<file path="config.mk">
export PLATFORM = asap7
export DESIGN_NAME = serial_matrix_stream_decoder
export DESIGN_NICKNAME = d
export VERILOG_FILES = /design/src/rtl/serial_matrix_stream_decoder.sv
export SDC_FILE = /design/constraint.sdc
export NUM_CORES = 1
export LEC_CHECK = 0
export ABC_AREA = 1
export BUFFER_PORTS_ARGS = -buffer_cell BUFx2_ASAP7_75t_R
export CORE_AREA = 1 1 41.4 29.5
export CORNER = TC
export CTS_CLUSTER_SIZE = 20
export DETAILED_ROUTE_END_ITERATION = 12
export DIE_AREA = 0 0 42.4 30.5
export GPL_ROUTABILITY_DRIVEN = 1
export MAX_ROUTING_LAYER = M5
export SYNTH_ARGS = -nofsm -noshare
export SYNTH_HDL_FRONTEND = slang
export SYNTH_SLANG_ARGS = --single-unit
</file>
<file path="constraint.sdc">
# times in ps, capacitances in fF
create_clock -name clk -period 700 [get_ports clk]
set_input_delay 35 -clock clk [delete_from_list [all_inputs] [get_ports clk]]
set_output_delay 35 -clock clk [all_outputs]
set_load 1 [all_outputs]
</file>
<file path="src/rtl/serial_matrix_stream_decoder.sv">
// serial_matrix_stream_decoder
// Assembles a DIM x DIM complex matrix from a serial stream of signed cells
// into one of two banks, then presents it to the consumer with a done/ack
// handshake. One bank fills while the other is presented.
module serial_matrix_stream_decoder #(
  parameter int NUMBER_BITS = 37,
  parameter int DIM         = 2,
  parameter int IDX_BITS    = 2 * $clog2(DIM) + 1
) (
  input  logic                          clk,
  input  logic                          reset,
  input  logic signed [NUMBER_BITS-1:0] matrix_cell,
  input  logic                          ready,
  output logic                          accept,
  output logic signed [NUMBER_BITS-1:0] matrix [0:DIM-1][0:DIM-1][0:1],
  output logic                          done,
  input  logic                          ack,
  output logic                          overrun,
  output logic [15:0]                   matrices_loaded
);

  localparam int L = $clog2(DIM);
  localparam logic [IDX_BITS-1:0] LAST_INDEX = IDX_BITS'(2 * DIM * DIM - 1);

  // ST_PEND: the fill bank is complete but the consumer still holds the
  // other bank, so no further cells can be taken.
  typedef enum logic {ST_FILL, ST_PEND} fill_state_e;

  fill_state_e             state_q, state_d;
  logic [IDX_BITS-1:0]     fill_index_q, fill_index_d;
  logic                    fill_sel_q, fill_sel_d;
  logic                    done_q, done_d;
  logic                    overrun_q, overrun_d;
  logic [15:0]             count_q, count_d;

  logic signed [NUMBER_BITS-1:0] bank_q [0:1][0:DIM-1][0:DIM-1][0:1];
  logic signed [NUMBER_BITS-1:0] bank_d [0:1][0:DIM-1][0:DIM-1][0:1];

  logic [L-1:0] wr_row;
  logic [L-1:0] wr_col;
  logic         wr_im;
  logic         take;
  logic         ack_seen;
  logic         out_sel;

  // Cell index is {row, col, re/im}, so the write address is a bit split.
  assign wr_row   = fill_index_q[IDX_BITS-1 -: L];
  assign wr_col   = fill_index_q[L -: L];
  assign wr_im    = fill_index_q[0];

  assign accept   = (state_q != ST_PEND);
  assign take     = ready && accept;
  assign ack_seen = done_q && ack;
  assign out_sel  = ~fill_sel_q;

  assign done            = done_q;
  assign overrun         = overrun_q;
  assign matrices_loaded = count_q;

  // Next-state: cell capture, bank swap on completion or ack, done handshake.
  always_comb begin
    state_d      = state_q;
    fill_index_d = fill_index_q;
    fill_sel_d   = fill_sel_q;
    done_d       = done_q;
    overrun_d    = overrun_q;
    count_d      = count_q;
    bank_d       = bank_q;

    if (ready && !accept) begin
      overrun_d = 1'b1;
    end

    if (state_q == ST_PEND) begin
      if (ack_seen) begin
        fill_sel_d   = ~fill_sel_q;
        state_d      = ST_FILL;
        fill_index_d = '0;
        count_d      = count_q + 16'd1;
      end
    end else begin
      if (take) begin
        bank_d[fill_sel_q][wr_row][wr_col][wr_im] = matrix_cell;
      end
      if (take && (fill_index_q == LAST_INDEX)) begin
        if (!done_q || ack) begin
          fill_sel_d   = ~fill_sel_q;
          done_d       = 1'b1;
          fill_index_d = '0;
          count_d      = count_q + 16'd1;
        end else begin
          state_d = ST_PEND;
        end
      end else begin
        if (take) begin
          fill_index_d = fill_index_q + IDX_BITS'(1);
        end
        if (ack_seen) begin
          done_d = 1'b0;
        end
      end
    end
  end

  // Control registers; reset discards any partial or pending matrix.
  always_ff @(posedge clk) begin
    if (reset) begin
      state_q      <= ST_FILL;
      fill_index_q <= '0;
      fill_sel_q   <= 1'b0;
      done_q       <= 1'b0;
      overrun_q    <= 1'b0;
      count_q      <= '0;
    end else begin
      state_q      <= state_d;
      fill_index_q <= fill_index_d;
      fill_sel_q   <= fill_sel_d;
      done_q       <= done_d;
      overrun_q    <= overrun_d;
      count_q      <= count_d;
    end
  end

  // Matrix storage is deliberately left unreset; contents are only
  // meaningful once done has been raised.
  always_ff @(posedge clk) begin
    bank_q <= bank_d;
  end

  // The presented matrix is simply the bank not currently being filled.
  always_comb begin
    matrix = bank_q[out_sel];
  end

endmodule

</file>
==> impl_metrics.json, run 1 <==
{
  "status": "completed",
  "path_max_fanout": 63,
  "floorplan.die_area_mm2": 0.00129,
  "cts_root_buffer": "BUFx8_ASAP7_75t_R",
  "m4_length_um": 656,
  "io-pin-count": 356,
  "period_share_pct": 81.7,
  "asyncSetResetFlopFracSynth_pct": 0,
  "synth_seq_cells": 615,
  "post_cts_hold_buffer_count": 84,
  "hpwl_um": 6540,
  "core.rowCount": 105,
  "setup_tns_ps": 0,
  "crit_path_start_kind": "flop",
  "static-leakage-power_uw": 0.457,
  "dr.pass1.iters": 4,
  "worst-r2r-setup-slack_ps": 237,
  "final_common_cell": "NOR2x1_ASAP7_75t_R",
  "detailedPlace.worstSlack_ps": 238,
  "syn2layout_area_growth_pct": 8.43,
  "clk-insertion-delay-late_ps": 98,
  "yosysWarningCount": 1,
  "final_ant_viol_nets": 0,
  "wl_m3_um": 4290,
  "worstRegToRegCells": 6,
  "grt_use_total_pct": 11.5,
  "net_count_of_the_finished_layout": 3448,
  "tritoncts_clock_tree": "done",
  "die_height_um": 30.5,
  "grt_pass1_wl_um": 14000,
  "drt_first_iter_violations": 496,
  "clkSinkCount": 615,
  "synthesis.area_per_instance_um2": 0.127,
  "slew_violations": 0,
  "cp_data_required_time_ps": 665,
  "antenna_cells_inserted": 0,
  "synthDistinctLibCells": 27,
  "yosysSeqAreaShare_pct": 45.2,
  "netlist_instances": 3118,
  "gp_congestion": 0.587,
  "report.power.total_uw": 2230,
  "vdd.ir_drop.worst_mv": 2.07,
  "timing.slew.headroom_pct": 19.3,
  "grt_remaining_overflow": 0,
  "timing.hold.ws_ps": 7.81,
  "max_cap_viols": 0,
  "initial_core_util_pct": 34.7,
  "detail_route.wirelength.m2_um": 4560,
  "slew_worst_pin_ps": 258,
  "post_cts.repair.setup_buffers": 0,
  "coreArea_mm2": 0.00114,
  "grt_start_max_net_pins": 94,
  "fraction_of_final_layout_cells_with_drive_strength_greater_than_1_pct": 32.4,
  "floorplan.die.width_um": 42.4,
  "timing.fmax_ghz": 1.75,
  "hold_viol_final": 0,
  "synth.net_count": 3159,
  "fin_skew_ps": 11.9,
  "timing.hold.worst.class": "input pin to flop",
  "timing.critical_path.to_type": "output pin",
  "setup_slack_ps": 128,
  "layout_common_cells": "NOR2x1_ASAP7_75t_R (620), DFFHQNx1_ASAP7_75t_R (614), BUFx2_ASAP7_75t_R (449), INVx1_ASAP7_75t_R (365), AO21x1_ASAP7_75t_R (356)",
  "routed-via-count": 26100,
  "whs_path_depth": 3,
  "clk_pin_slew_ps": 16,
  "final-setup-viol-count": 0,
  "postRouteWirelength_um": 9760,
  "detail_route.drc_violations": 0,
  "synthesis.area_um2": 396,
  "post_drt_via_cell_ratio": 7.08,
  "post_cts_resize_count": 0,
  "min_period_ps": 572,
  "post_drt_wl_per_cell_um": 2.65,
  "cts_htree_levels": 2,
  "power_density_mw_per_mm2": 5180,
  "ctsLongestPathBuffers": 3,
  "crit_arrival_ps": 537,
  "cts_made_buffers": 37,
  "synth_ff_type": "DFFHQNx1_ASAP7_75t_R",
  "rsz0062_at_grt": "no",
  "timing_worst_setup_path_type": "flop to output pin",
  "placement.io_buffers": 355,
  "number_of_global_route_vias_before_repair": 22500
}
power by group:
part | internal (µW) | total (µW) | switching, µW
sequential | 1180 | 1250 | 66.5
clock | 394 | 766 | 371
combinational | 121 | 214 | 92.6
total | 1690 | 2230 | 530
sequential cells by signal (all words and copies together), names as in the netlist:
signal and cells:
bank_q 592, fill_sel_q 1, state_q 1, matrices_loaded 16
done 1, fill_index_q 3, overrun 1
worst max-delay path: stages (launching register included):
cell and delay [ps]:
DFFHQNx3_ASAP7_75t_R 101, BUFx3_ASAP7_75t_R 81, BUFx3_ASAP7_75t_R 105, NOR2x1_ASAP7_75t_R 35
AO21x1_ASAP7_75t_R 28, BUFx2_ASAP7_75t_R 20
area by class of cell:
| class | count | area (µm²) |
|---|---|---|
| clock buffers | 50 | 13.1 |
| clock inverters | 3 | 0.365 |
| fillers | 5558 | 714 |
| inverters | 366 | 16.0 |
| multi-input cells | 1898 | 176 |
| flip-flops and latches | 615 | 179 |
| well taps | 263 | 7.67 |
| repair buffers | 489 | 37.0 |
cells in the mapped netlist, types with 2 or more instances:
cell	instances	area share (%)
AND2x2_ASAP7_75t_R	12	0.26
AND3x1_ASAP7_75t_R	8	0.18
AND3x2_ASAP7_75t_R	2	0.052
AO21x1_ASAP7_75t_R	356	7.9
AO21x2_ASAP7_75t_R	240	6.2
AOI21x1_ASAP7_75t_R	6	0.18
BUFx12f_ASAP7_75t_R	18	1.2
BUFx2_ASAP7_75t_R	139	2.6
BUFx3_ASAP7_75t_R	33	0.73
BUFx4f_ASAP7_75t_R	4	0.12
BUFx6f_ASAP7_75t_R	45	1.7
DFFHQNx1_ASAP7_75t_R	615	45
INVx1_ASAP7_75t_R	365	4.0
NAND2x1_ASAP7_75t_R	318	7.0
NAND2x2_ASAP7_75t_R	10	0.37
NAND3x1_ASAP7_75t_R	7	0.28
NOR2x1_ASAP7_75t_R	620	14
NOR3x1_ASAP7_75t_R	2	0.081
OA21x2_ASAP7_75t_R	300	7.7
OAI21x1_ASAP7_75t_R	11	0.32
logic make-up after synthesis:
logic type / after synthesis / share of synthesized area (%)
buffers and inverters: 605 / 10.3
AOI/OAI and AO/OA: 915 / 22.4
and+or+nand+nor: 983 / 22.1
DFF: 615 / 45.2
final timing paths:
| kind | from | end |
|---|---|---|
| worst min register to register | matrices_loaded[8] | matrices_loaded[8] |
| worst max register to register | fill_sel_q | bank_q[272] |
| worst max-delay path | fill_sel_q | matrix[96] |
| worst min-delay path | matrix_cell[18] | bank_q[388] |
per-layer routing:
layer  GRT usage [%]  share of wire [%]
M2              23.5                 47
M3              16.3                 44
M4              1.91                6.7
M5              1.45                2.7
M6                 -                  0
M7                 -                  0
through the flow:
| stage | cells | area, µm² | utilization, % |
|---|---|---|---|
| global route | 3684 | 430 | 37.6 |
| floorplan | 3118 | 396 | - |
| CTS | 3682 | 430 | 37.6 |
| finish | 3684 | 430 | 37.6 |
| global placement | 3545 | 410 | 35.9 |
| detailed placement | 3545 | 410 | 35.9 |
No activity file was read; power rests on OpenSTA's default activity.
==> run 2, diff against run 1 <==
--- a/config.mk
+++ b/config.mk
@@ -5,13 +5,13 @@
 export SDC_FILE = /design/constraint.sdc
 export NUM_CORES = 1
 export LEC_CHECK = 0
-export ABC_AREA = 1
+export ABC_AREA = 0
 export BUFFER_PORTS_ARGS = -buffer_cell BUFx2_ASAP7_75t_R
-export CORE_AREA = 1 1 41.4 29.5
+export CORE_AREA = 1 1 40.3 28.7
 export CORNER = TC
 export CTS_CLUSTER_SIZE = 20
 export DETAILED_ROUTE_END_ITERATION = 12
-export DIE_AREA = 0 0 42.4 30.5
+export DIE_AREA = 0 0 41.3 29.7
 export GPL_ROUTABILITY_DRIVEN = 1
 export MAX_ROUTING_LAYER = M5
 export SYNTH_ARGS = -nofsm -noshare
==> constraint.sdc (replaced) <==
# times in ps, capacitances in fF
create_clock -name clk -period 483 [get_ports clk]
set_input_delay 24.15 -clock clk [delete_from_list [all_inputs] [get_ports clk]]
set_output_delay 24.15 -clock clk [all_outputs]
set_load 1 [all_outputs]
==> impl_metrics.json, run 2 <==
{
  "synth_ff_type": "DFFHQNx1_ASAP7_75t_R",
  "fin_skew_ps": 8.89,
  "synth_seq_cells": 615,
  "timing.hold.ws_ps": 8.55,
  "hpwl_um": 5760,
  "cts_htree_levels": 2,
  "slew_violations": 0,
  "worstReg2RegEnd": "bank_q[274]",
  "gp_congestion": 0.584,
  "final-setup-viol-count": 40,
  "postRouteWirelength_um": 9010,
  "grt_start_max_net_pins": 138,
  "post_drt_via_cell_ratio": 7.32,
  "path_max_fanout": 103,
  "post_synth_most_frequent_cells": "DFFHQNx1_ASAP7_75t_R (615), NOR2x1_ASAP7_75t_R (524), AO21x1_ASAP7_75t_R (523)",
  "routed-via-count": 24400,
  "crit_path_start": "fill_sel_q",
  "setup_slack_ps": -22.8,
  "drt_first_iter_violations": 477,
  "rsz0062_at_grt": "no",
  "hold_viol_final": 0,
  "static-leakage-power_uw": 0.424,
  "multiInputGateArea_um2": 175,
  "max_cap_viols": 0,
  "placedInstanceArea_um2": 395,
  "vdd.ir_drop.worst_mv": 3.02,
  "timing_worst_setup_path_type": "flop to output pin",
  "whs_path_depth": 4,
  "asyncSetResetFlopFracSynth_pct": 0,
  "dr.pass1.iters": 4,
  "antenna_cells_inserted": 0,
  "period_share_pct": 105,
  "cts_root_buffer": "BUFx8_ASAP7_75t_R",
  "synth.net_count": 2794,
  "initial_core_util_pct": 34.7,
  "timing.critical_path.to_type": "output pin",
  "synth.most_common_cell": "DFFHQNx1_ASAP7_75t_R",
  "final_common_cell": "DFFHQNx1_ASAP7_75t_R",
  "synthDistinctLibCells": 33,
  "worstRegToRegCells": 6,
  "worst_hold_path.endpoint": "bank_q[461]",
  "timing.rr.start": "fill_sel_q",
  "yosysWarningCount": 1,
  "status": "finished with violations",
  "fraction_of_final_layout_cells_with_drive_strength_greater_than_1_pct": 31.2,
  "netlist_instances": 2753,
  "ctsLongestPathBuffers": 3,
  "crit_arrival_ps": 482,
  "core.rowCount": 102,
  "syn2layout_area_growth_pct": 10.8,
  "cp_data_required_time_ps": 459,
  "worst-r2r-setup-slack_ps": 94,
  "largest_register_ffs": 592,
  "layout.filler_cells": 5112,
  "floorplan.die_area_mm2": 0.00123,
  "grt_pass1_wl_um": 13200,
  "layout_common_cells": "DFFHQNx1_ASAP7_75t_R (614), NOR2x1_ASAP7_75t_R (524), AO21x1_ASAP7_75t_R (523), BUFx2_ASAP7_75t_R (467), AND2x2_ASAP7_75t_R (303)",
  "cts_made_buffers": 37,
  "setup_tns_ps": -528,
  "die_height_um": 29.7,
  "hold_path_startpoint": "matrix_cell[17]",
  "post_drt_wl_per_cell_um": 2.71,
  "register_area_um2": 179,
  "synthesis.area_um2": 375,
  "grt_remaining_overflow": 0,
  "net_count_of_the_finished_layout": 3110,
  "timing.fmax_ghz": 1.98,
  "yosysSeqAreaShare_pct": 47.8,
  "floorplan.die.width_um": 41.3,
  "tritoncts_clock_tree": "done",
  "synthesis.area_per_instance_um2": 0.136,
  "clkSinkCount": 615,
  "max_flop_register": "bank_q",
  "report.power.total_uw": 3340,
  "clk-insertion-delay-late_ps": 93,
  "power_density_mw_per_mm2": 8040,
  "violations": "setup timing",
  "slew_worst_pin_ps": 302,
  "placement.io_buffers": 355,
  "min_period_ps": 506,
  "timing.slew.headroom_pct": 5.74,
  "coreArea_mm2": 0.00108,
  "postLayoutCellArea_um2": 416,
  "timing.hold.worst.class": "input pin to flop",
  "netlist.top_cell.by_area": "DFFHQNx1_ASAP7_75t_R",
  "crit_path_start_kind": "flop",
  "grt_use_total_pct": 11.1,
  "detailedPlace.worstSlack_ps": 115,
  "io-pin-count": 356,
  "synth_top_area_share_pct": 47.8,
  "clk_pin_slew_ps": 15,
  "detail_route.drc_violations": 0,
  "final_ant_viol_nets": 0,
  "number_of_global_route_vias_before_repair": 21600,
  "post_synth_main_area_contributors": "DFFHQNx1_ASAP7_75t_R (48%), NOR2x1_ASAP7_75t_R (12%), AO21x1_ASAP7_75t_R (12%)"
}
run 2: changes by cell type after synthesis, moves of 10 or more:
cell	previous run	this run
OAI21x1_ASAP7_75t_R	11	1
AO21x1_ASAP7_75t_R	356	523
BUFx12f_ASAP7_75t_R	18	0
AO21x2_ASAP7_75t_R	240	0
NAND2x1_ASAP7_75t_R	318	85
BUFx2_ASAP7_75t_R	139	175
NAND2x2_ASAP7_75t_R	10	0
NOR2x1_ASAP7_75t_R	620	524
AOI21x1_ASAP7_75t_R	6	298
INVx1_ASAP7_75t_R	365	25
AND2x2_ASAP7_75t_R	12	303
OA21x2_ASAP7_75t_R	300	74
BUFx6f_ASAP7_75t_R	45	16
run 2: kinds of logic after synthesis:
family	synth area share [%]
AOI/OAI and AO/OA	23.8
xor gates and xnor gates	0.222
buffers and inverters	5.54
DFF	47.8
and+or+nand+nor	22.7
run 2: how the worst max path moves through the flow:
stage | slack, ps | to | depth (start not counted)
3_5_place_dp | 115 | bank_q[39] | 5
4_1_cts | 30 | matrix[230] | 5
5_1_grt | 3 | matrix[277] | 5
6_report | -23 | matrix[277] | 5
3_3_place_gp | 120 | bank_q[37] | 5
2_1_floorplan | 202 | matrices_loaded[7] | 6
run 2: what timing repair did:
item,4_1_cts,5_1_grt
hold buffers,110,0
endpoints found under the setup margin,0,39
setup buffers,0,3
endpoints found under the hold margin,601,0
gates resized for setup,0,3
run 2: worst max-delay path: stages, from the launching register on:
cell and delay [ps]:
DFFHQNx3_ASAP7_75t_R 96, BUFx10_ASAP7_75t_R 41, BUFx24_ASAP7_75t_R 47, AND2x2_ASAP7_75t_R 64
AOI21x1_ASAP7_75t_R 18, BUFx2_ASAP7_75t_R 31
run 2: per-layer routing:
layer / global-route usage, % / vias to the layer above / wire length, µm
M7: - / - / 0
M6: - / 0 / 0
M5: 1.62 / 0 / 255
M4: 2.06 / 302 / 639
M3: 15.6 / 1071 / 3930
M2: 22.7 / 13400 / 4190
M1: - / 9612 / -
run 2: per-stage QoR:
stage,util (%),instances
final,38.5,3330
after floorplan,-,2753
after detailed placement,36.5,3172
after global placement,36.5,3172
after CTS,38.4,3326
after global routing,38.5,3330
run 2: power breakdown:
part | internal, µW | switching, µW | total (µW)
clock | 509 | 518 | 1030
sequential | 1790 | 137 | 1930
combinational | 228 | 160 | 388
run 2: area by class of cell:
cell class / count / share of cell area, %
sequential: 615 / 43.1
multi-input combinational: 1872 / 42.1
timing repair buffer: 517 / 9.71
clock buffer: 42 / 2.80
tap: 256 / 1.80
inverter: 26 / 0.298
clock inverter: 2 / 0.161
